File: config.mk
export PLATFORM = ihp-sg13g2
export DESIGN_NAME = quad_decoder
export DESIGN_NICKNAME = d
export VERILOG_FILES = /design/src/rtl/quad_decoder.sv
export SDC_FILE = /design/constraint.sdc
export NUM_CORES = 1
export LEC_CHECK = 0
export BUFFER_PORTS_ARGS = -buffer_cell sg13g2_buf_2
export CAP_MARGIN = 20
export CORE_AREA = 25 25 88 91
export CTS_CLUSTER_SIZE = 4
export DETAILED_ROUTE_END_ITERATION = 10
export DIE_AREA = 0 0 113 116
export PLACE_DENSITY = 0.67
export SLEW_MARGIN = 20
export SYNTH_ARGS = -nofsm -noshare
export SYNTH_HDL_FRONTEND = slang
export SYNTH_SLANG_ARGS = --single-unit
File: constraint.sdc
create_clock -name clk -period 1.29 [get_ports clk]
set_clock_uncertainty 0.15 [all_clocks]
set_input_delay 0.129 -clock clk [delete_from_list [all_inputs] [get_ports clk]]
set_output_delay 0.129 -clock clk [all_outputs]
set_load 0.01 [all_outputs]
File: src/rtl/quad_decoder.sv
// quad_decoder: x4 quadrature decoder with registered up/down count.
//
// Phase inputs a_in/b_in are asynchronous and pass through SYNC_STAGES-deep
// synchronizers. Each legal Gray-code step of {A,B} increments (A leads B)
// or decrements the count. A step that changes both phases at once sets a
// sticky error flag.
//
// Ports:
//   clk      - system clock, rising edge
//   rst      - synchronous active-high reset, highest priority
//   en       - decode enable (synchronizers and prev keep tracking when low)
//   a_in     - phase A, asynchronous
//   b_in     - phase B, asynchronous
//   clr      - synchronous count clear, wins over a simultaneous count
//   err_clr  - clears err, loses to a simultaneous illegal transition
//   q        - current count, WIDTH bits
//   dir      - direction of last valid count, 1 = up
//   step     - one-cycle strobe in the cycle q changes due to a count
//   err      - sticky illegal-transition flag
//
// Optional build macro QDEC_SATURATE_EN: q saturates at 0 and 2^WIDTH-1
// instead of wrapping. A blocked count still updates dir but gives no step.

module quad_decoder #(
    parameter int WIDTH       = 8,
    parameter int SYNC_STAGES = 2
) (
    input  logic             clk,
    input  logic             rst,
    input  logic             en,
    input  logic             a_in,
    input  logic             b_in,
    input  logic             clr,
    input  logic             err_clr,
    output logic [WIDTH-1:0] q,
    output logic             dir,
    output logic             step,
    output logic             err
);

    localparam int CW = $clog2(SYNC_STAGES + 1);

    typedef enum logic {
        ST_PRIME,
        ST_RUN
    } state_t;

    state_t                 r_state;
    state_t                 w_state_next;
    logic [CW-1:0]          r_prime_cnt;
    logic [CW-1:0]          w_prime_cnt_next;
    logic [SYNC_STAGES-1:0] r_sync_a;
    logic [SYNC_STAGES-1:0] r_sync_b;
    logic [1:0]             r_prev;
    logic [WIDTH-1:0]       r_q;
    logic                   r_dir;
    logic                   r_step;
    logic                   r_err;

    logic [1:0]             w_s;
    logic                   w_up;
    logic                   w_down;
    logic                   w_illegal;
    logic                   w_decode;
    logic                   w_count;
    logic                   w_err_set;
    logic                   w_blocked;
    logic [WIDTH-1:0]       w_q_step;

    assign w_s = {r_sync_a[SYNC_STAGES-1], r_sync_b[SYNC_STAGES-1]};

    // Priming spans SYNC_STAGES+1 cycles so prev is loaded from pin values
    // that have actually crossed the (reset-cleared) synchronizer; otherwise
    // pins idling at 11 through reset would decode as an illegal 00->11.
    always_comb begin
        w_state_next     = r_state;
        w_prime_cnt_next = r_prime_cnt;
        unique case (r_state)
            ST_PRIME: begin
                if (r_prime_cnt == CW'(SYNC_STAGES)) begin
                    w_state_next = ST_RUN;
                end else begin
                    w_prime_cnt_next = r_prime_cnt + CW'(1);
                end
            end
            ST_RUN: begin
                w_state_next = ST_RUN;
            end
            default: begin
                w_state_next = ST_PRIME;
            end
        endcase
    end

    always_comb begin
        w_up      = 1'b0;
        w_down    = 1'b0;
        w_illegal = 1'b0;
        unique case ({r_prev, w_s})
            4'b00_10, 4'b10_11, 4'b11_01, 4'b01_00: w_up      = 1'b1;
            4'b00_01, 4'b01_11, 4'b11_10, 4'b10_00: w_down    = 1'b1;
            4'b00_11, 4'b11_00, 4'b01_10, 4'b10_01: w_illegal = 1'b1;
            default: ;
        endcase

        w_decode  = (r_state == ST_RUN) && en;
        w_count   = w_decode && (w_up || w_down);
        w_err_set = w_decode && w_illegal;
        w_q_step  = w_up ? (r_q + WIDTH'(1)) : (r_q - WIDTH'(1));
`ifdef QDEC_SATURATE_EN
        w_blocked = (w_up && (&r_q)) || (w_down && (~|r_q));
`else
        w_blocked = 1'b0;
`endif
    end

    always_ff @(posedge clk) begin
        if (rst) begin
            r_state     <= ST_PRIME;
            r_prime_cnt <= '0;
            r_sync_a    <= '0;
            r_sync_b    <= '0;
            r_prev      <= '0;
            r_q         <= '0;
            r_dir       <= 1'b0;
            r_step      <= 1'b0;
            r_err       <= 1'b0;
        end else begin
            r_state     <= w_state_next;
            r_prime_cnt <= w_prime_cnt_next;
            r_sync_a    <= {r_sync_a[SYNC_STAGES-2:0], a_in};
            r_sync_b    <= {r_sync_b[SYNC_STAGES-2:0], b_in};
            r_prev      <= w_s;
            r_step      <= 1'b0;

            if (clr) begin
                r_q <= '0;
            end else if (w_count) begin
                r_dir <= w_up;
                if (!w_blocked) begin
                    r_q    <= w_q_step;
                    r_step <= 1'b1;
                end
            end

            if (w_err_set) begin
                r_err <= 1'b1;
            end else if (err_clr) begin
                r_err <= 1'b0;
            end
        end
    end

    assign q    = r_q;
    assign dir  = r_dir;
    assign step = r_step;
    assign err  = r_err;

endmodule

==> results of run 1 <==
## logic make-up after synthesis
kind of cell,share of synthesized area (%)
buffers and inverters,3.54
xor gates and xnor gates,7.66
DFF,51.7
AOI/OAI and AO/OA,12.4
other,0.383
and+or+nand+nor,23.4
muxes,0.957
## how the worst max path moves through the flow
stage                     depth (start not counted)                   start                 to
after floorplan                                   6  r_sync_b[1]$_SDFF_PP0_  q[6]$_SDFFE_PP0P_
after global placement                            5       q[0]$_SDFFE_PP0P_  q[6]$_SDFFE_PP0P_
after detailed placement                          5  r_sync_a[1]$_SDFF_PP0_  q[6]$_SDFFE_PP0P_
after CTS                                         6  r_sync_b[1]$_SDFF_PP0_  q[4]$_SDFFE_PP0P_
after global routing                              6  r_sync_b[1]$_SDFF_PP0_  q[7]$_SDFFE_PP0P_
final                                             6  r_sync_a[1]$_SDFF_PP0_  q[7]$_SDFFE_PP0P_
## state kept, by name, indices dropped and copies added (netlist names)
name         flops
step             1
r_sync_a         2
q                8
r_prime_cnt      2
err              1
dir              1
r_sync_b         2
r_prev           2
r_state          1
## worst max-delay path, delay by kind of cell (launching register included)
family                    cells  cell delay, ps
xor gates and xnor gates      1             180
buffers and inverters         1             110
and+or+nand+nor               2             340
DFF                           1             220
AOI/OAI and AO/OA             2             170
## cells in the mapped netlist, drive strengths merged
library cell | n | area (sq um)
xnor2 | 6 | 87.1
nor3 | 5 | 45.4
a21o | 1 | 12.7
and2 | 2 | 18.1
nor2 | 15 | 112
tiehi | 1 | 7.26
nand4 | 1 | 10.9
dfrbpq | 20 | 980
a21oi | 13 | 145
or4 | 1 | 14.5
nand2 | 4 | 29.0
nor4 | 2 | 21.8
buf | 3 | 45.4
mux2 | 1 | 18.1
a22oi | 3 | 32.5
nand2b | 3 | 27.2
xor2 | 4 | 58.1
or3 | 5 | 63.5
o21ai | 5 | 45.4
or2 | 2 | 18.1
nor2b | 6 | 54.4
inv | 4 | 21.8
nand3 | 3 | 27.2
## metrics by stage
stage                     instances  setup WS, ps  area [sq um]  total power, mW  hold slack, ps
after detailed placement        151          10.2          2220             1.09            97.8
after CTS                       160          16.8          2340             1.30            13.5
final                           168          25.8          2410             1.30            16.8
after floorplan                 129           131          2030             1.05            31.7
after global routing            168         -72.1          2410             1.36            22.3
after global placement          151          64.4          2220             1.08             104
## timing repair
item	in CTS	in global routing
setup buffers	0	8
hold buffers	4	0
pin swaps	0	10
endpoints found under the setup margin	1	8
endpoints found under the hold margin	7	0
gates resized for setup	1	6
## area by class of cell
class	count	area share, %
Clock buffer	5	1.88
Tie cell	20	6.01
Inverter	4	0.902
Multi-Input combinational cell	82	35.4
Timing Repair Buffer	37	14.9
Sequential cell	20	40.9
## layer usage
layer	vias to the layer above	wire length, um	track usage (%)
Metal3	9	1320	5.57
Metal4	0	44	0
Metal2	367	2020	9.28
Metal5	-	0	0
Metal1	488	-	-
## power breakdown
part / internal [mW] / switching, mW
combinational: 0.0774 / 0.0866
clock: 0.0771 / 0.130
sequential: 0.903 / 0.0266
total: 1.06 / 0.243
==> metrics list, run 1 <==
- Post-Syn Area: 1900 sq um
- Number of levels the H-tree was split into: 2
- Site row count: 17
* Setup total negative slack: 0 ps
- For the worst setup path, the data required time is 1220 ps.
* Vertical extent of the die: 116 um
- After layout, the worst path uses 98.0% of the clock period.
- Top-level I/O count: 18
- 0 antenna diodes ended up in the layout.
- The die covers 13,100 sq um.
* Share of final-layout standard cells stronger than drive strength 1: 22.0%
- Counting instances, the worst hold path has a depth of 4.
- Clock tree from TritonCTS: done
- Share of synthesized area occupied by flip-flops and latches: 51.7%
- The routed design could run at a clock period as short as 1260 ps.
* Clock tree buffer depth: 2
* Leakage component of the power: 112 nW
- Pins Over Slew Limit: 0
* Worst-skew pair later-pin latency: 200 ps
- X dimension of the die: 113 um
- Worst reg2reg startpoint: r_sync_a[1]$_SDFF_PP0_
* Area of the multi-input gates: 855 sq um
* Number of tap instances: 0
- Summed over all layers, the global routing overflow is 0.
* Peak supply drop: 4.06 mV
* Type of origin of the critical path: register
- Final number of hold-violating endpoints: 0
- The initial utilization of the core area, before any placement, comes to 47.3%.
- TritonCTS Sinks: 20
* Maximum Capacitance Violations: 0
- Dividing the detail-routed wire length by the instance count gives 20.1 um.
- Vias per std cell: 5.14
- Wirelength, routed: 3.38 mm
- Post-Synthesis Cells: 110
- The worst setup path is captured at a register.
- Most common cell after layout, fill and taps aside: sg13g2_buf_2
- Detailed placement finished with a half-perimeter wire length of 2.53 mm.
- Layout overhead on the synthesized area: 27.4%
- The critical path goes through xnor2_1, buf_1, nor4_1, a21oi_1, or3_1, a21oi_2.
- For this run, the number of Yosys warnings is 1.
- Final weighted congestion in routability-driven placement: 0.498
- Worst min path class: input pin to register
- The final layout contains 177 nets.
* Start point of the worst hold path: clr
- In this run the tool buffered the top-level ports with 17 buffer cells.
- For flop-to-flop paths, the worst setup slack is 30 ps.
- Total power per unit cell area: 539 nW/um^2
* Antenna-violating nets left: 0
- The netlist uses 27 different library cells.
- Number of design-rule violations left by the first detailed-router iteration: 45
- Fill cells in the final layout number 216.
- Stage delay of the slowest cell on the critical path: 220 ps
- Of all nets on the critical path, the largest fanout is 4.
- The max-fanout violation count was 0.
- Static timing analysis puts the maximum clock frequency at 791 MHz.
- Clock tree synthesis inserted a total of 5 buffers.
* Endpoint of the most critical register-to-register path: q[7]$_SDFFE_PP0P_
- Antenna violations before repair: 0
- The worst hold path terminates at dir$_SDFFE_PP0P_.
- After clock tree synthesis, the clock-pin slew on the worst setup and hold paths is 60 ps.
- STA puts the critical path data arrival time at 1190 ps.
- Vias in the first global route: 849
- Utilization after layout: 60.2%
- A synthesized cell averages 17.2 sq um.
- The critical path is of the register to register type.
* Master cell of the clock root buffer: sg13g2_buf_2
* Worst slew pin tran: 218 ps
- R2R depth: 6
- The synthesized design contains 20 register bits.
- Via count of the routed design: 864
- Registers take 989 sq um.
- The worst pin sits at a relative slew slack of 91.3%.
- In the layout the commonest cells are 22 x sg13g2_buf_2, 20 x sg13g2_tiehi, 15 x sg13g2_dfrbpq_1, 14 x sg13g2_nor2_1, 14 x sg13g2_buf_1.
* Number of setup violations in the final report: 0
- The run finished with clean final reports.
- The region available for standard cell placement spans 4010 sq um.
- Number of detailed-routing iterations run before antenna repair: 3
* Remaining design rule violation count: 0
- Entering global routing, the biggest net connects 9 pins.
* Gr usage total: 3.62%
- The slowest stage of the critical path belongs to the cell sg13g2_dfrbpq_2.
- Wire length of the first global-routing pass: 5.16 mm
Power figures use the tool's default switching activity.
==> inputs of run 2 (changes only) <==
--- a/config.mk
+++ b/config.mk
@@ -5,12 +5,13 @@
 export SDC_FILE = /design/constraint.sdc
 export NUM_CORES = 1
 export LEC_CHECK = 0
+export ABC_AREA = 1
 export BUFFER_PORTS_ARGS = -buffer_cell sg13g2_buf_2
 export CAP_MARGIN = 20
-export CORE_AREA = 25 25 88 91
+export CORE_MARGIN = 25
+export CORE_UTILIZATION = 48
 export CTS_CLUSTER_SIZE = 4
 export DETAILED_ROUTE_END_ITERATION = 10
-export DIE_AREA = 0 0 113 116
 export PLACE_DENSITY = 0.67
 export SLEW_MARGIN = 20
 export SYNTH_ARGS = -nofsm -noshare
==> run 2 against run 1 <==
Compared with the run above:
- the flow now finishes with violations (setup timing)
- synthesized cell count up 4.5%
- via count up 13%
- register-to-register slack worse by 230 ps
- synthesized area down 2.5%
- first-iteration DRC count down 8.9%
- count of clock-buffer cells in the layout up 3
- die area down 4.2%
- worst hold slack better by 100 ps
- utilization up 11 points
- fmax down 16%
- flip-flop and latch count unchanged
- global-route usage up 0.50 points
- critical path type unchanged
- critical endpoint is now q[6]$_SDFFE_PP0P_
==> metrics list, run 2 <==
- Sequential power share: 69.9% (was 71.5%)
* Setup total negative slack: -622 ps (was 0 ps)
- Type of origin of the critical path: register (unchanged)
- The CTS tree was done (unchanged).
- Number of design-rule violations left by the first detailed-router iteration: 41 (was 45)
- The length of routed Metal4 wiring was 123 um (was 44 um).
- The measured slew at the worst slew-check pin is 197 ps (was 218 ps).
- Hold EP: step$_SDFF_PP0_ (was dir$_SDFFE_PP0P_)
- The share of the clock period used by the worst path after layout is 116% (was 98.0%).
- The headroom to the max-slew limit was 92.1% (was 91.3%).
- Maximum number of pins on one net before global-route repair: 9 (unchanged)
- The signed area change from the synthesized netlist to the final layout was 43.0% (was 27.4%).
- Placeable core region: 3720 sq um (was 4010 sq um)
* TritonCTS Sinks: 20 (unchanged)
- Number of library cell types mapped by synthesis: 16 (was 27)
- Setup repair after global routing missed its margin: yes
* CTS clk-pin slew, worst paths: 60 ps (about the same)
- The routability congestion estimate from global placement came to 0.494 (was 0.498).
- Vias per std cell: 4.89 (was 5.14)
- Gr usage total: 4.13% (was 3.62%)
- Setup crit end kind: register (unchanged)
- Number of nets at the end of the flow: 205 (was 177)
- Number of setup violations in the final report: 5 (was 0)
- The first-pass iteration count of the detailed router was 4 (was 3).
- Most instantiated library cell after synthesis: sg13g2_dfrbpq_1 (unchanged)
- Filler cell count in the final layout: 191 (was 216)
- The initial antenna violation count is 0 (unchanged).
- The data arrival time at the worst-slack endpoint came to 1420 ps (was 1190 ps).
- Pins over their fanout limit: 0 (unchanged)
- Remaining design rule violation count: 0 (unchanged)
- The power density normalized to cell area is 479 nW/um^2 (was 539 nW/um^2).
- Share of final-layout standard cells stronger than drive strength 1: 22.1% (was 22.0%)
- Routed wirelength normalized by instance count: 17.6 um (was 20.1 um)
- The peak supply drop is 3.65 mV (was 4.06 mV).
* Most common cell after layout, fill and taps aside: sg13g2_buf_1 (was sg13g2_buf_2)
- The count of boundary I/O pins came to 18 (unchanged).
- The critical register-to-register path endpoint is q[6]$_SDFFE_PP0P_ (was q[7]$_SDFFE_PP0P_).
- The total wire length is 3.50 mm (was 3.38 mm).
* Die footprint: 12,600 sq um (was 13,100 sq um)
* Switching Share: 17.2% (was 18.7%)
- Total power draw: 1.27 mW (was 1.30 mW)
* Total of warnings raised by yosys: 1 (unchanged)
* Layout Cell Area excl Fill: 2640 sq um (was 2410 sq um)
- Vertical extent of the die: 112 um (was 116 um)
- Status: finished, violations left (was finished clean)
* Post-Synthesis Cells: 115 (was 110)
* Final number of hold-violating endpoints: 0 (unchanged)
* Vias in the first global route: 971 (was 849)
- The total half-perimeter wirelength after legalization and detailed placement is 2.64 mm (was 2.53 mm).
- Area contributors post-synth: sg13g2_dfrbpq_1 53%, sg13g2_a21oi_1 7.4%, sg13g2_xnor2_1 7.1%, sg13g2_o21ai_1 6.4%, sg13g2_nand2_1 4.7% (was sg13g2_dfrbpq_1 52%, sg13g2_nor2_1 5.4%, sg13g2_xnor2_1 4.6%, sg13g2_a21oi_1 3.8%, sg13g2_a21oi_2 3.8%)
- The start point of the worst min-delay path is en (was clr).
- Cell Area, Placed: 2340 sq um (was 2220 sq um)
- The switching power total is 0.217 mW (was 0.243 mW).
- The number of core rows came to 16 (was 17).
- Share of synthesized area occupied by flip-flops and latches: 53.0% (was 51.7%)
* Leakage component of the power: 81.5 nW (was 112 nW)
* Max Fclk: 668 MHz (was 791 MHz)
- The area of the mapped netlist is 1850 sq um (was 1900 sq um).
- The deepest level of the CTS H-tree is 2 (unchanged).
- The clock latency on the worst-skew pair is 190 ps (was 200 ps).
* Data required time of the worst path: 1220 ps (about the same)
- The number of port buffers was 17 (unchanged).
* Comb power frac: 11.6% (was 12.6%)
- The internal power of the cells is 1.05 mW (was 1.06 mW).
* Largest register FFs: 8 (unchanged)
- The path depth of the worst reg2reg path is 10 (was 6).
* Clock buffers created by TritonCTS: 5 (unchanged)
- The origin of the critical flop-to-flop path is r_sync_a[1]$_SDFF_PP0_ (unchanged).
* Final global-route overflow total: 0 (unchanged)
- The floorplan die width was 112 um (was 113 um).
- The total vias in the final route came to 973 (was 864).
- Flops & latches, synth: 20 (unchanged)
- The top cell type's share of synthesized area is 53.0% (was 51.7%).
* Worst setup slack after layout: -207 ps (was 25.8 ps)
- The global-route wire length before repair came to 5.62 mm (was 5.16 mm).
* Pins Over Slew Limit: 0 (unchanged)
- Clock tree buffer depth: 2 (unchanged)
- The path category of the worst min-delay check is input pin to register (unchanged).
- The number of nets with antenna violations after routing is 0 (unchanged).
- Maximum Capacitance Violations: 0 (unchanged)
* CP Max Fanout: 3 (was 4)
- Min Tclk post-route: 1500 ps (was 1260 ps)
- Number of antenna cells inserted: 0 (unchanged)
- Top library cells by usage in the layout, fill and taps aside: 31 x sg13g2_buf_1, 28 x sg13g2_buf_2, 20 x sg13g2_tiehi, 16 x sg13g2_dfrbpq_1, 13 x sg13g2_o21ai_1 (was 22 x sg13g2_buf_2, 20 x sg13g2_tiehi, 15 x sg13g2_dfrbpq_1, 14 x sg13g2_nor2_1, 14 x sg13g2_buf_1).
- Worst-case register-to-register setup slack: -210 ps (was 30 ps)
* Clock network fraction of design power: 18.4% (was 15.9%)
- The root buffer cell was sg13g2_buf_2 (unchanged).
- The tap cell instance count is 0 (unchanged).
- Commonest cells in the netlist: 20 x sg13g2_dfrbpq_1, 15 x sg13g2_a21oi_1, 13 x sg13g2_inv_1, 13 x sg13g2_o21ai_1, 12 x sg13g2_nand2_1 (was 20 x sg13g2_dfrbpq_1, 14 x sg13g2_nor2_1, 8 x sg13g2_a21oi_1).
- Main synth FF type: sg13g2_dfrbpq_1 (unchanged)
- The kind of critical path is register to register (unchanged).
* Worst hold slack across all endpoints: 117 ps (was 16.8 ps)
- The starting density of the core came to 49.8% (was 47.3%).
- Depth of the worst hold-timing path: 6 (was 4)
* Violations in the final reports: setup timing
* Per-instance average area after synthesis: 16.1 sq um (was 17.2 sq um)
* WL Metal2: 2.03 mm (was 2.02 mm)
- Post-synthesis cell type with the largest combined area: sg13g2_dfrbpq_1 (unchanged)
- WL Metal3: 1.35 mm (was 1.32 mm)
-- run 2: changes by cell type after synthesis, sizes merged, moves of 3 or more --
| cell | previous run | this run |
|---|---|---|
| or3 | 5 | 0 |
| nor2 | 15 | 3 |
| a22oi | 3 | 0 |
| nor3 | 5 | 2 |
| nand2 | 4 | 14 |
| o21ai | 5 | 13 |
| xnor2 | 6 | 9 |
| nor2b | 6 | 9 |
| inv | 4 | 13 |
-- run 2: area by class of cell --
class                           count  area (sq um)  area share (%)
Multi-Input combinational cell     79           804            30.4
Clock buffer                        8          67.1            2.54
Sequential cell                    20           987            37.3
Inverter                           13          76.2            2.88
Timing Repair Buffer               59           564            21.3
Tie cell                           20           145            5.49
-- run 2: cell families (layout without fill, tap and decap cells) --
group	Yosys count	count (layout)	synth area share [%]
AOI/OAI and AO/OA	28	28	13.7
xor gates and xnor gates	15	15	11.8
buffers and inverters	15	80	4.61
DFF	20	20	53.0
other	1	20	0.393
and+or+nand+nor	36	36	16.5
-- run 2: timing repair --
action                                  CTS  global route
gates resized for setup                   7            13
pin swaps                                10            16
hold buffers                              5             0
endpoints found under the hold margin     5             0
setup buffers                            10             6
endpoints found under the setup margin    5             9
-- run 2: metrics by stage --
step	std cells	util [%]	setup slack (ps)
2_1_floorplan	134	-	-279
3_3_place_gp	175	62.8	-160
3_5_place_dp	175	62.8	-232
4_1_cts	196	69.0	-190
5_1_grt	199	71.1	-345
6_report	199	71.1	-207
-- run 2: metal layers --
layer	part of all wire (%)	track usage, %	up-vias
Metal5	0	0	-
Metal4	3.5	0.343	0
Metal3	39	5.57	29
Metal2	58	11.4	409
Metal1	-	-	535
-- run 2: critical path, cell delays in order, from the launching register on --
cell             delay, ps
sg13g2_dfrbpq_2        200
sg13g2_xor2_1          160
sg13g2_nand2_2          90
sg13g2_xnor2_1         120
sg13g2_o21ai_1         150
sg13g2_nand2_2          80
sg13g2_nand3_1          70
sg13g2_nand3_1         120
sg13g2_o21ai_1          70
sg13g2_xnor2_1         110
sg13g2_a21oi_1          70
-- run 2: worst max-delay path by stage --
stage / start / to / slack, ps
5_1_grt: r_prev[0]$_SDFF_PP0_ / q[6]$_SDFFE_PP0P_ / -340
3_3_place_gp: r_prev[1]$_SDFF_PP0_ / q[5]$_SDFFE_PP0P_ / -160
6_report: r_sync_a[1]$_SDFF_PP0_ / q[6]$_SDFFE_PP0P_ / -210
3_5_place_dp: r_prev[1]$_SDFF_PP0_ / q[6]$_SDFFE_PP0P_ / -230
4_1_cts: r_sync_a[1]$_SDFF_PP0_ / q[7]$_SDFFE_PP0P_ / -190
2_1_floorplan: r_sync_a[1]$_SDFF_PP0_ / q[6]$_SDFFE_PP0P_ / -280
-- run 2: power by group through the flow --
| stage | combinational, mW | clock (mW) | sequential, mW |
|---|---|---|---|
| 6_report | 0.147 | 0.233 | 0.885 |
| 3_5_place_dp | 0.120 | 0 | 0.899 |
| 4_1_cts | 0.135 | 0.245 | 0.883 |
| 2_1_floorplan | 0.0822 | 0 | 0.898 |
| 5_1_grt | 0.163 | 0.275 | 0.884 |
| 3_3_place_gp | 0.115 | 0 | 0.897 |
